File: src/rtl/mvme_job_arbiter.sv
// Purpose : round-robin arbiter sharing one 8-operand MVME MAC between N_REQ requesters;
//           registers the winning operands onto the MVME inputs and returns the tagged result.
// Latency : request accept -> rsp_valid after LAT+1 edges; one job per cycle, responses in issue order.
// Backpres: grant is a combinational one-hot req_ready; no response back-pressure (consumer takes every rsp).
// Ports   : clk/rst (async active-high); enable, flush; req_valid/req_ready/req_op/req_sel per requester;
//           mvme_a..mvme_h operands out; mvme_out_total/ab_cd/ef_gh/overload results in;
//           rsp_valid/rsp_id/rsp_data/rsp_overload response; inflight count and busy flag.
module mvme_job_arbiter #(
  parameter int N_REQ = 4,
  parameter int W     = 35,
  parameter int LAT   = 10
) (
  input  logic                   clk,
  input  logic                   rst,
  input  logic                   enable,
  input  logic                   flush,
  input  logic [N_REQ-1:0]       req_valid,
  output logic [N_REQ-1:0]       req_ready,
  input  logic [N_REQ*8*W-1:0]   req_op,
  input  logic [N_REQ*2-1:0]     req_sel,
  output logic [W-1:0]           mvme_a,
  output logic [W-1:0]           mvme_b,
  output logic [W-1:0]           mvme_c,
  output logic [W-1:0]           mvme_d,
  output logic [W-1:0]           mvme_e,
  output logic [W-1:0]           mvme_f,
  output logic [W-1:0]           mvme_g,
  output logic [W-1:0]           mvme_h,
  input  logic [W-1:0]           mvme_out_total,
  input  logic [W-1:0]           mvme_out_ab_cd,
  input  logic [W-1:0]           mvme_out_ef_gh,
  input  logic                   mvme_overload,
  output logic                   rsp_valid,
  output logic [2:0]             rsp_id,
  output logic [2*W-1:0]         rsp_data,
  output logic                   rsp_overload,
  output logic [3:0]             inflight,
  output logic                   busy
);

  logic [2:0]         rr_ptr;
  logic [N_REQ-1:0]   eligible;
  logic [N_REQ-1:0]   rot;
  logic               win_vld;
  logic [2:0]         winner;
  logic [3:0]         cand;
  logic [8*W-1:0]     win_op;
  logic [1:0]         win_sel;

  // Tag pipe: stage 0 is written at the issue edge, stage LAT lines up with mvme_out_*.
  logic [LAT:0]       tag_vld;
  logic [LAT:0][2:0]  tag_id;
  logic [LAT:0][1:0]  tag_sel;

  // Rotate the eligible vector so bit 0 is the requester at rr_ptr; the first set bit
  // after rotation is the round-robin winner, mapped back by adding rr_ptr mod N_REQ.
  always_comb begin
    eligible = req_valid & {N_REQ{enable & ~flush}};
    rot      = N_REQ'({eligible, eligible} >> rr_ptr);
    win_vld  = 1'b0;
    winner   = '0;
    cand     = '0;
    for (int off = 0; off < N_REQ; off++) begin
      if (!win_vld && rot[off]) begin
        win_vld = 1'b1;
        cand    = {1'b0, rr_ptr} + 4'(off);
        if (cand >= 4'(N_REQ)) cand = cand - 4'(N_REQ);
        winner  = cand[2:0];
      end
    end
  end

  // One-hot grant and operand/select mux; zero operands when nobody wins.
  always_comb begin
    req_ready = '0;
    win_op    = '0;
    win_sel   = '0;
    for (int i = 0; i < N_REQ; i++) begin
      if (win_vld && winner == 3'(i)) begin
        req_ready[i] = 1'b1;
        win_op       = req_op[i*8*W +: 8*W];
        win_sel      = req_sel[i*2 +: 2];
      end
    end
  end

  always_ff @(posedge clk or posedge rst) begin
    if (rst) begin
      rr_ptr       <= '0;
      {mvme_a, mvme_b, mvme_c, mvme_d, mvme_e, mvme_f, mvme_g, mvme_h} <= '0;
      tag_vld      <= '0;
      tag_id       <= '0;
      tag_sel      <= '0;
      rsp_valid    <= 1'b0;
      rsp_id       <= '0;
      rsp_data     <= '0;
      rsp_overload <= 1'b0;
      inflight     <= '0;
    end else begin
      {mvme_a, mvme_b, mvme_c, mvme_d, mvme_e, mvme_f, mvme_g, mvme_h} <= win_op;
      if (win_vld) rr_ptr <= (winner == 3'(N_REQ-1)) ? 3'd0 : winner + 3'd1;

      // Flush kills every tagged job, including the one about to be reported this edge.
      tag_vld <= flush ? '0 : {tag_vld[LAT-1:0], win_vld};
      tag_id  <= {tag_id[LAT-1:0], winner};
      tag_sel <= {tag_sel[LAT-1:0], win_sel};

      rsp_valid <= tag_vld[LAT] & ~flush;
      if (tag_vld[LAT] && !flush) begin
        rsp_id       <= tag_id[LAT];
        rsp_overload <= mvme_overload;
        case (tag_sel[LAT])
          2'd0:    rsp_data <= {{W{1'b0}}, mvme_out_total};
          2'd1:    rsp_data <= {{W{1'b0}}, mvme_out_ab_cd};
          2'd2:    rsp_data <= {{W{1'b0}}, mvme_out_ef_gh};
          default: rsp_data <= {mvme_out_ef_gh, mvme_out_ab_cd};
        endcase
      end else begin
        rsp_id       <= '0;
        rsp_data     <= '0;
        rsp_overload <= 1'b0;
      end

      // Issue and retire on the same edge cancel out.
      if (flush) inflight <= '0;
      else       inflight <= inflight + {3'd0, win_vld} - {3'd0, tag_vld[LAT]};
    end
  end

  assign busy = (inflight != 4'd0);

endmodule

File: config.mk
export PLATFORM = asap7
export DESIGN_NAME = mvme_job_arbiter
export DESIGN_NICKNAME = d
export VERILOG_FILES = /design/src/rtl/mvme_job_arbiter.sv
export SDC_FILE = /design/constraint.sdc
export NUM_CORES = 1
export LEC_CHECK = 0
export ABC_AREA = 1
export CAP_MARGIN = 20
export CORE_AREA = 1 1 53.1 53.3
export CORNER = BC
export DETAILED_ROUTE_END_ITERATION = 8
export DIE_AREA = 0 0 54.1 54.3
export DONT_BUFFER_PORTS = 1
export PLACE_DENSITY_LB_ADDON = 0.1
export SKIP_CTS_REPAIR_TIMING = 1
export SYNTH_ARGS = -nofsm -noshare
export SYNTH_HDL_FRONTEND = slang
export SYNTH_SLANG_ARGS = --single-unit
File: constraint.sdc
# times in ps, capacitances in fF
create_clock -name clk -period 1140 [get_ports clk]
set_input_delay 228 -clock clk [delete_from_list [all_inputs] [get_ports clk]]
set_output_delay 228 -clock clk [all_outputs]
set_load 10 [all_outputs]
==> results of run 1 <==
==> state kept, by name, summed over array words and instances (netlist names), 2 cells and up <==
| register | cells |
|---|---|
| mvme_c | 35 |
| mvme_g | 35 |
| rsp_data | 70 |
| mvme_b | 35 |
| tag_id | 22 |
| mvme_a | 35 |
| inflight | 4 |
| mvme_h | 35 |
| mvme_e | 35 |
| tag_sel | 22 |
| mvme_d | 35 |
| tag_vld | 11 |
| mvme_f | 35 |
| rr_ptr | 2 |
| rsp_id | 2 |
==> logic make-up (layout without fill, tap and decap cells) <==
| logic type | Yosys count | in the layout | share of synthesized area |
|---|---|---|---|
| adder cells (fa/ha/maj) | 1 | 1 | 0.000427 |
| AND/OR/NAND/NOR | 1830 | 1830 | 0.510 |
| flip-flops | 415 | 415 | 0.329 |
| buffers and inverters | 1225 | 1097 | 0.134 |
| other | 2 | 416 | 0.000183 |
| XOR/XNOR | 3 | 3 | 0.00101 |
| AO/OA/AOI/OAI | 108 | 108 | 0.0251 |
==> through the flow <==
stage	std cells	hold slack [ps]
floorplan	3998	30.8
global placement	4394	31.0
detailed placement	4394	31.1
CTS	4447	16.1
global route	4451	23.2
finish	4451	23.3
==> worst reg2reg max path: stages (launching register included) <==
cell and delay, ps:
DFFASRHQNx1 89, INVx1 73, AOI21x1 36, NOR2x1 17
NOR2x1 14, NOR2x2 19, INVx2 16, NOR3x1 18
NOR2x2 37, BUFx6f 37, NOR2x2 135, BUFx3 53
BUFx3 76, NAND2x1 69, NAND3x1 10
==> routing by layer <==
metal / part of all wire / GRT usage
M3: 0.39 / 0.151
M7: 0.000086 / 0
M5: 0.13 / 0.0693
M2: 0.33 / 0.169
M6: 0.00034 / 0
M4: 0.15 / 0.0658
==> Yosys cell counts (16+ instances only) <==
cell type / count / area, sq um
DFFASRHQNx1: 415 / 157
NOR3x1: 569 / 91.3
NOR2x1: 313 / 27.4
BUFx4f: 31 / 3.62
AND2x2: 37 / 3.24
OAI21x1: 16 / 1.87
INVx1: 978 / 42.8
NAND2x1: 290 / 25.4
AO22x1: 35 / 4.59
BUFx3: 70 / 6.12
NAND3x1: 568 / 91.1
AND3x1: 40 / 3.50
BUFx2: 123 / 8.97
AO21x1: 37 / 3.24
AOI21x1: 19 / 2.22
==> cell type report <==
cell class | count | area [sq um] | share of cell area
Sequential cell | 415 | 157 | 0.305
Clock inverter | 13 | 1.69 | 0.00328
Clock buffer | 40 | 14.4 | 0.0279
Timing Repair Buffer | 63 | 7.90 | 0.0153
Tap cell | 581 | 16.9 | 0.0328
Inverter | 981 | 43.0 | 0.0834
Multi-Input combinational cell | 1942 | 257 | 0.497
Tie cell | 416 | 18.2 | 0.0353
==> how the worst min path moves through the flow <==
stage,startpoint,end,slack (ps),cells past startpoint
2_1_floorplan,tag_id[7],tag_id[10],31,1
3_3_place_gp,tag_id[15],tag_id[18],31,1
3_5_place_dp,tag_id[13],tag_id[16],31,1
4_1_cts,tag_sel[15],tag_sel[17],16,1
5_1_grt,tag_sel[15],tag_sel[17],23,1
6_report,tag_sel[15],tag_sel[17],23,1
==> summary.md, run 1 <==
| Metric | Value |
|---|---|
| Reg-to-Reg Start | `rr_ptr[0]` |
| DR pass1 iterations | `5` |
| Post-synth cell types | `31` |
| DIE AREA | `2940 sq um` |
| Setup violators final | `0` |
| Startpoint types | `primary input` |
| N_diodes | `0` |
| Clock Latency Late Sink | `86 ps` |
| Final Wtd Congestion | `0.610` |
| GRT Overall Usage | `0.0904` |
| Slowest-stage cell, CP | `NOR2x1` |
| Rows | `193` |
| TritonCTS clock tree | `built` |
| Post-placement setup slack | `328 ps` |
| I/O pin total | `1,606` |
| Area after DPL | `499 sq um` |
| Final Cell Area | `516 sq um` |
| CP top delay family | `simple AND/OR/NAND/NOR gates` |
| Chip width | `54.1 um` |
| Status | `finished clean` |
| M2 Wirelength | `7720 um` |
| Vias in the first global route | `30,200` |
| Syn_area_per_cell | `0.133 sq um` |
| TritonCTS Buffers | `29` |
| First-pass GRT wire length | `29,200 um` |
| Skew final | `roughly 13 ps` |
| Detail Placement HPWL | `19,300 um` |
| Worst slew pin tran | `304 ps` |
| Crit path max fanout | `around 60` |
| M3 WL post-DR | `9050 um` |
| Worst path depth | `10` |
| Post-layout nets | `approximately 5,000` |
| Setup ws final | `313 ps` |
| Tmin final | `827 ps` |
| Most common cell after layout, fill and taps aside | `INVx1` |
| Clock Tree Root | `BUFx16f` |
| Filler cell count | `11,700` |
| Yosys warns | `1` |
| Initial core utilization | `0.176` |
| Most frequent cells in the layout | `977 x INVx1, 569 x NOR3x1, 568 x NAND3x1` |
| CP Cell Sequence | `NOR2x2 > AOI21x1 > NOR2x1 > NOR2x1 > NOR2x2 > INVx2 > NOR3x1 > NOR2x2 > BUFx6f > NOR2x1` |
| R2R cell count | `14` |
| Gate Count Post-Synth | `3,584` |
| TNS Setup | `0 ps` |
| Synthesized flop and latch total | `415` |
| Critical path class | `primary input to primary output` |
| Grt total ovfl | `0` |
| WL per Instance | `5.22 um` |
| Post-layout util | `0.190` |
| Crit path to | `req_ready[3]` |
| Post-Syn Area | `478 sq um` |
| Ys flop type | `DFFASRHQNx1` |
| Final Hold Viols | `0` |
| CTS Sinks | `between 400 and 500` |
| Die H | `54.3 um` |
| Period utilization | `0.725` |
| Max-cap violation count | `0` |
| Clock buffer depth | `3` |
| Wire length on M4 | `3410 um` |
| Async S/R FF share, synth | `1.00` |
| Core area | `2710 sq um` |
| First DRT Iteration DRCs | `529` |
| Final antenna-violating net count | `0` |
| CP Capture Type | `primary output` |
| Worst rel slew slack | `0.0492` |
| Slowest Stage Delay on Critical Path | `79 ps` |
| Final Slew Violations | `0` |
| H-tree depth | `1` |
| Clk pin slew, worst setup/hold paths | `15 ps` |
| Required @ worst endpoint | `912 ps` |
| Layout overhead on the synthesized area | `7.95%` |
| Seq/Total Area, Yosys | `0.329` |
| Reg2reg setup slack | `427 ps` |
| DR vias/cell | `7.29` |
| Share of layout cells above drive strength 1 | `0.0447` |
| RSZ-0062 raised after global routing | `false` |
| CP Data Arrival Time | `599 ps` |
| Hold WC Path Type | `flip-flop to flip-flop` |
| Crit. Startpoint | `flush` |
| DRC | `0` |
| PortBufs | `0` |
| Post-Route WL | `roughly 23,000 um` |
| Max Fclk | `1.21 GHz` |
| Via count | `around 32,000` |
| Critical R2R Capture | `mvme_e[29]` |
| Largest net degree at the start of global routing | `93` |
| CP bufs+invs | `2` |
Power of run 1 is not shown: default switching activity piles up to over one toggle a cycle in this logic, so the estimate is an artifact.
==> run 2: changes to the inputs <==
Settings changed: ABC_AREA 1 to 0, CORE_AREA 1 1 53.1 53.3 to 1 1 54.3 54.5, DIE_AREA 0 0 54.1 54.3 to 0 0 55.3 55.5.
Clock period 1140 ps to 730 ps, I/O delays scaled along.
==> summary.md, run 2 <==
| Metric | Value |
|---|---|
| Pwr dens | `13,700 nW/um^2` |
| Initial core utilization | `0.117` |
| Seq/Total Area, Yosys | `0.473` |
| Chip width | `55.3 um` |
| Clk pin slew, worst setup/hold paths | `17 ps` |
| Grt total ovfl | `0` |
| RSZ-0062 raised after global routing | `false` |
| Via count | `27,000` |
| I/O pin total | `1,606` |
| DR pass1 iterations | `5` |
| Max-cap violation count | `0` |
| Vias in the first global route | `24,000` |
| Area of the multi-input gates | `141 sq um` |
| Worst slew pin tran | `286 ps` |
| PortBufs | `0` |
| Skew final | `12.4 ps` |
| Die H | `55.5 um` |
| M2 Wirelength | `~6500 um` |
| Core area | `roughly 2800 sq um` |
| Post-Route WL | `22,300 um` |
| Final Hold Viols | `0` |
| Synth top area cells | `DFFASRHQNx1 47%, AO221x1 12%, AND2x2 9.7%, AO21x1 8.5%, AND3x1 7.6%` |
| Critical R2R Capture | `mvme_h[18]` |
| Largest net degree at the start of global routing | `104` |
| Syn_area_per_cell | `roughly 0.14 sq um` |
| Yosys warns | `1` |
| WL per Instance | `6.71 um` |
| First DRT Iteration DRCs | `1,045` |
| Post-synth cell types | `35` |
| TritonCTS clock tree | `built` |
| CP Cell Sequence | `INVx2 > AO21x1 > NAND2x1 > OA22x2 > OAI21x1 > AND3x4` |
| Synthesized flop and latch total | `415` |
| CP bufs+invs | `1` |
| Post-synth top cells | `415 x DFFASRHQNx1, 408 x INVx1, 368 x AND2x2` |
| TritonCTS Buffers | `28` |
| Worst hold stages | `1` |
| Non-Filler Instances | `3,325` |
| Ys flop type | `DFFASRHQNx1` |
| Required @ worst endpoint | `a little under 600 ps` |
| Hold Path Origin | `tag_sel[8]` |
| Leak pwr | `169 nW` |
| CP Data Arrival Time | `380 ps` |
| Worst rel slew slack | `0.106` |
| Detail Placement HPWL | `18,200 um` |
| Status | `finished clean` |
| Final Wtd Congestion | `0.632` |
| Area leader, netlist | `DFFASRHQNx1` |
| N_diodes | `0` |
| DR vias/cell | `8.12` |
| Slowest Stage Delay on Critical Path | `approximately 69 ps` |
| Number of flip-flops in the largest register | `70` |
| CP top delay family | `compound AO/OA/AOI/OAI gates` |
| Final antenna-violating net count | `0` |
| Slowest-stage cell, CP | `AND3x4` |
| Reg2reg setup slack | `253 ps` |
| GRT Overall Usage | `0.0825` |
| Crit path max fanout | `37` |
| Post-Syn Area | `333 sq um` |
| Placed Cells | `between 3,000 and 4,000` |
| Hold WC Path Type | `flip-flop to flip-flop` |
| Share of the synthesized area in the top cell type | `0.473` |
| Period utilization | `0.721` |
| DRC | `0` |
| Clock buffer depth | `3` |
| Worst IR Drop VDD | `2.77 mV` |
| M3 WL post-DR | `8990 um` |
| DIE AREA | `3070 sq um` |
| CTS Sinks | `415` |
| Final Slew Violations | `0` |
| Most frequent cells in the layout | `415 x DFFASRHQNx1, 415 x TIEHIx1, 406 x INVx1` |
| CP Capture Type | `primary output` |
| Largest register by flop count | `rsp_data` |
| TNS Setup | `0 ps` |
| Post-layout nets | `3,953` |
| FF+latch area | `157 sq um` |
| Layout overhead on the synthesized area | `12.2%` |
| Share of layout cells above drive strength 1 | `0.209` |
| Worst hold endpoint | `tag_sel[10]` |
| Async S/R FF share, synth | `1.00` |
| Tmin final | `526 ps` |
| Cell with the most instances after synthesis | `DFFASRHQNx1` |
| Clock Tree Root | `BUFx16f` |
| Reg-to-Reg Start | `rr_ptr[0]` |
| First-pass GRT wire length | `27,200 um` |
| Gate Count Post-Synth | `2,429` |
| Wire length on M4 | `4310 um` |
| Rows | `between 150 and 200` |
| Filler cell count | `11,200` |
| Critical path class | `flip-flop to primary output` |
| Clock Latency Late Sink | `83 ps` |
| H-tree depth | `1` |
| Startpoint types | `flip-flop` |
| Setup violators final | `0` |
| Max Fclk | `1.90 GHz` |
| R2R cell count | `10` |
## run 2: changes by cell type in the layout (fill, tap and decap cells not counted), moves of 40 or more
cell,change
OA211x2,+40
INVx1,-571
NAND3x1,-568
NOR3x1,-568
AND2x2,+331
AND3x1,+247
NAND2x1,-284
AO221x1,+282
NOR2x1,-298
AO21x1,+287
## run 2: worst max path at each step
| stage | cells after the start | slack (ps) | startpoint | to |
|---|---|---|---|---|
| global placement | 7 | 190 | flush | mvme_a[15] |
| finish | 6 | 204 | rr_ptr[0] | req_ready[0] |
| CTS | 6 | 168 | rr_ptr[0] | req_ready[0] |
| floorplan | 1 | 189 | rst | inflight[0] |
| detailed placement | 7 | 188 | flush | mvme_a[18] |
| global route | 6 | 177 | rr_ptr[0] | req_ready[0] |
## run 2: stage by stage
step | hold WS, ps | total power, mW | setup WS [ps] | utilization | instance area (sq um)
after global routing | 23.1 | 5.34 | 177 | 0.132 | 373
after floorplan | 30.8 | 3.80 | 189 | - | 351
after global placement | 30.9 | 4.21 | 190 | 0.126 | 357
final | 19.8 | 5.13 | 204 | 0.132 | 373
after CTS | 15.8 | 5.21 | 168 | 0.132 | 373
after detailed placement | 31.1 | 4.20 | 188 | 0.126 | 357
## run 2: area by class of cell
class | count | area share
multi-input cells | 1387 | 0.377
flip-flops and latches | 415 | 0.421
tie cells | 416 | 0.0487
clock buffers | 40 | 0.0381
clock inverters | 12 | 0.00398
well taps | 593 | 0.0463
repair buffers | 51 | 0.0157
inverters | 411 | 0.0489
## run 2: kinds of logic after synthesis
family	share of synthesized area
buf+inv	0.104
xor+xnor	0.00289
compound gates	0.231
simple gates	0.188
other cells	0.000263
fa+ha+maj	0.000614
flops	0.473
## run 2: report_power, final
| group | internal, mW | switching (mW) | leakage (nW) |
|---|---|---|---|
| logic | 0.963 | 1.99 | 109 |
| registers | 1.10 | 0.107 | 44.7 |
| clock network | 0.602 | 0.376 | 15.4 |
## run 2: metal layers
metal	vias up	track usage	share of wire
M5	30	0.0545	0.11
M7	-	0	0.00054
M4	919	0.0842	0.19
M3	2737	0.143	0.40
M6	12	0.000693	0.0014
M2	14900	0.132	0.29
M1	8397	-	-
Power figures use the tool's default switching activity.
==> run 3: changes to the inputs <==
Clock period 730 ps to 444 ps, I/O delays scaled along.
==> summary.md, run 3 (synthesized netlist as in run 2, its figures left out) <==
| Metric | Value |
|---|---|
| Critical path class | `flip-flop to primary output` |
| Clock power frac | `0.183` |
| Final antenna-violating net count | `0` |
| Share of layout cells above drive strength 1 | `0.262` |
| Startpoint types | `flip-flop` |
| P_sw | `4.09 mW` |
| TNS Setup | `0 ps` |
| Internal power | `4.42 mW` |
| Via count | `around 28,000` |
| Clock Latency Late Sink | `76 ps` |
| Core area | `around 2800 sq um` |
| Vias in the first global route | `approximately 24,000` |
| Post-Route WL | `21,900 um` |
| RSZ-0062 raised after global routing | `false` |
| Final Slew Violations | `0` |
| H-tree depth | `1` |
| CP bufs+invs | `2` |
| CP top delay family | `compound AO/OA/AOI/OAI gates` |
| Final Wtd Congestion | `0.637` |
| Setup violators final | `0` |
| CP Capture Type | `primary output` |
| Detail Placement HPWL | `between 15,000 and 20,000 um` |
| TritonCTS Buffers | `28` |
| Reg2reg setup slack | `62 ps` |
| Worst rel slew slack | `0.302` |
| Status | `finished clean` |
| DR vias/cell | `~7.9` |
| GRT Overall Usage | `0.0805` |
| Final Hold Viols | `0` |
| Max-cap violation count | `0` |
| Largest net degree at the start of global routing | `76` |
| CTS Sinks | `415` |
| First DRT Iteration DRCs | `992` |
| TritonCTS clock tree | `built` |
| Clock Tree Root | `BUFx16f` |
| CP Cell Sequence | `BUFx3 > AND2x2 > AO21x1 > NAND2x1 > OA22x2 > OAI21x1 > AND3x4 > BUFx6f` |
| I/O pin total | `1,606` |
| Largest register by flop count | `rsp_data` |
| Area after DPL | `362 sq um` |
| PortBufs | `0` |
| Layout overhead on the synthesized area | `16.9%` |
| Chip width | `55.3 um` |
| Hold WC Path Type | `primary input to flip-flop` |
| Die H | `55.5 um` |
| Required @ worst endpoint | `355 ps` |
| M2 Wirelength | `6910 um` |
| Crit path max fanout | `6` |
| DRC | `0` |
| Most frequent cells in the layout | `415 x DFFASRHQNx1, 415 x TIEHIx1, 406 x INVx1` |
| Net Sw Frac | `0.480` |
| Seq pwr share | `0.231` |
| Grt total ovfl | `0` |
| Number of flip-flops in the largest register | `70` |
| Rows | `197` |
| Initial core utilization | `0.117` |
| First-pass GRT wire length | `26,600 um` |
| DIE AREA | `3070 sq um` |
| Final Cell Area | `389 sq um` |
| Slowest Stage Delay on Critical Path | `49 ps` |
| DR pass1 iterations | `4` |
| Pwr dens | `21,900 nW/um^2` |
| Max Fclk | `2.40 GHz` |
| Post-layout nets | `4,152` |
| Clk pin slew, worst setup/hold paths | `15 ps` |
| Period utilization | `0.938` |
| Slowest-stage cell, CP | `DFFASRHQNx1` |
| Skew final | `11.9 ps` |
| WL per Instance | `approximately 6.2 um` |
| CP Data Arrival Time | `328 ps` |
| N_diodes | `0` |
| Combinational Power Share | `0.586` |
| Worst IR Drop VDD | `4.35 mV` |
| Wire length on M4 | `slightly below 4000 um` |
| Tmin final | `between 400 and 500 ps` |
| Worst slew pin tran | `223 ps` |
| Clock buffer depth | `3` |
| Leak pwr | `179 nW` |
| M3 WL post-DR | `slightly below 9000 um` |
==> run 3: cell types whose count changed in the layout (fill, tap and decap cells not counted), sizes merged <==
| cell | delta |
|---|---|
| BUF | +200 |
| INV | -4 |
| AND3 | +1 |
| CKINVDC | -1 |
==> run 3: layout make-up <==
class	instances	area [sq um]
Sequential cell	415	157
Clock buffer	42	14.2
Fill cell	11400	2440
Multi-Input combinational cell	1388	141
Inverter	411	18.3
Tie cell	416	18.2
Clock inverter	7	0.831
Timing Repair Buffer	249	22.0
Tap cell	593	17.3
==> run 3: final timing paths <==
kind                       startpoint      endpoint  cells after the start
hold / removal             req_op[30]    mvme_h[30]                      1
max in group asynchronous         rst    mvme_c[21]                      4
setup / recovery            rr_ptr[0]  req_ready[0]                      8
setup reg to reg            rr_ptr[0]    mvme_g[33]                     11
min in group asynchronous         rst     mvme_g[1]                      2
hold reg to reg            tag_sel[8]   tag_sel[10]                      1
==> run 3: power groups by stage <==
stage          clock network [mW]  logic [mW]  registers, mW
5_1_grt                      1.65        5.20           1.99
3_3_place_gp                    0        5.00           2.01
2_1_floorplan                   0        4.28           1.96
6_report                     1.56        4.98           1.97
3_5_place_dp                    0        4.98           2.01
4_1_cts                      1.63        4.99           1.98
==> run 3: per-stage QoR <==
| stage | util | instances | hold slack [ps] | setup WS [ps] | total power, mW |
|---|---|---|---|---|---|
| 6_report | 0.137 | 3521 | 7.84 | 27.7 | 8.51 |
| 5_1_grt | 0.137 | 3521 | 0.0194 | 4.51 | 8.84 |
| 4_1_cts | 0.133 | 3355 | -44.1 | -38.5 | 8.60 |
| 3_5_place_dp | 0.128 | 3306 | 31.1 | 43.7 | 6.99 |
| 3_3_place_gp | 0.128 | 3306 | 30.9 | 42.2 | 7.02 |
| 2_1_floorplan | - | 2843 | 30.8 | 95.1 | 6.24 |
==> run 3: per-layer routing <==
metal | share of wire | GRT usage
M5 | 0.10 | 0.0515
M6 | 0.0045 | 0.00435
M2 | 0.32 | 0.140
M4 | 0.18 | 0.0762
M3 | 0.40 | 0.135
M7 | 0 | 0
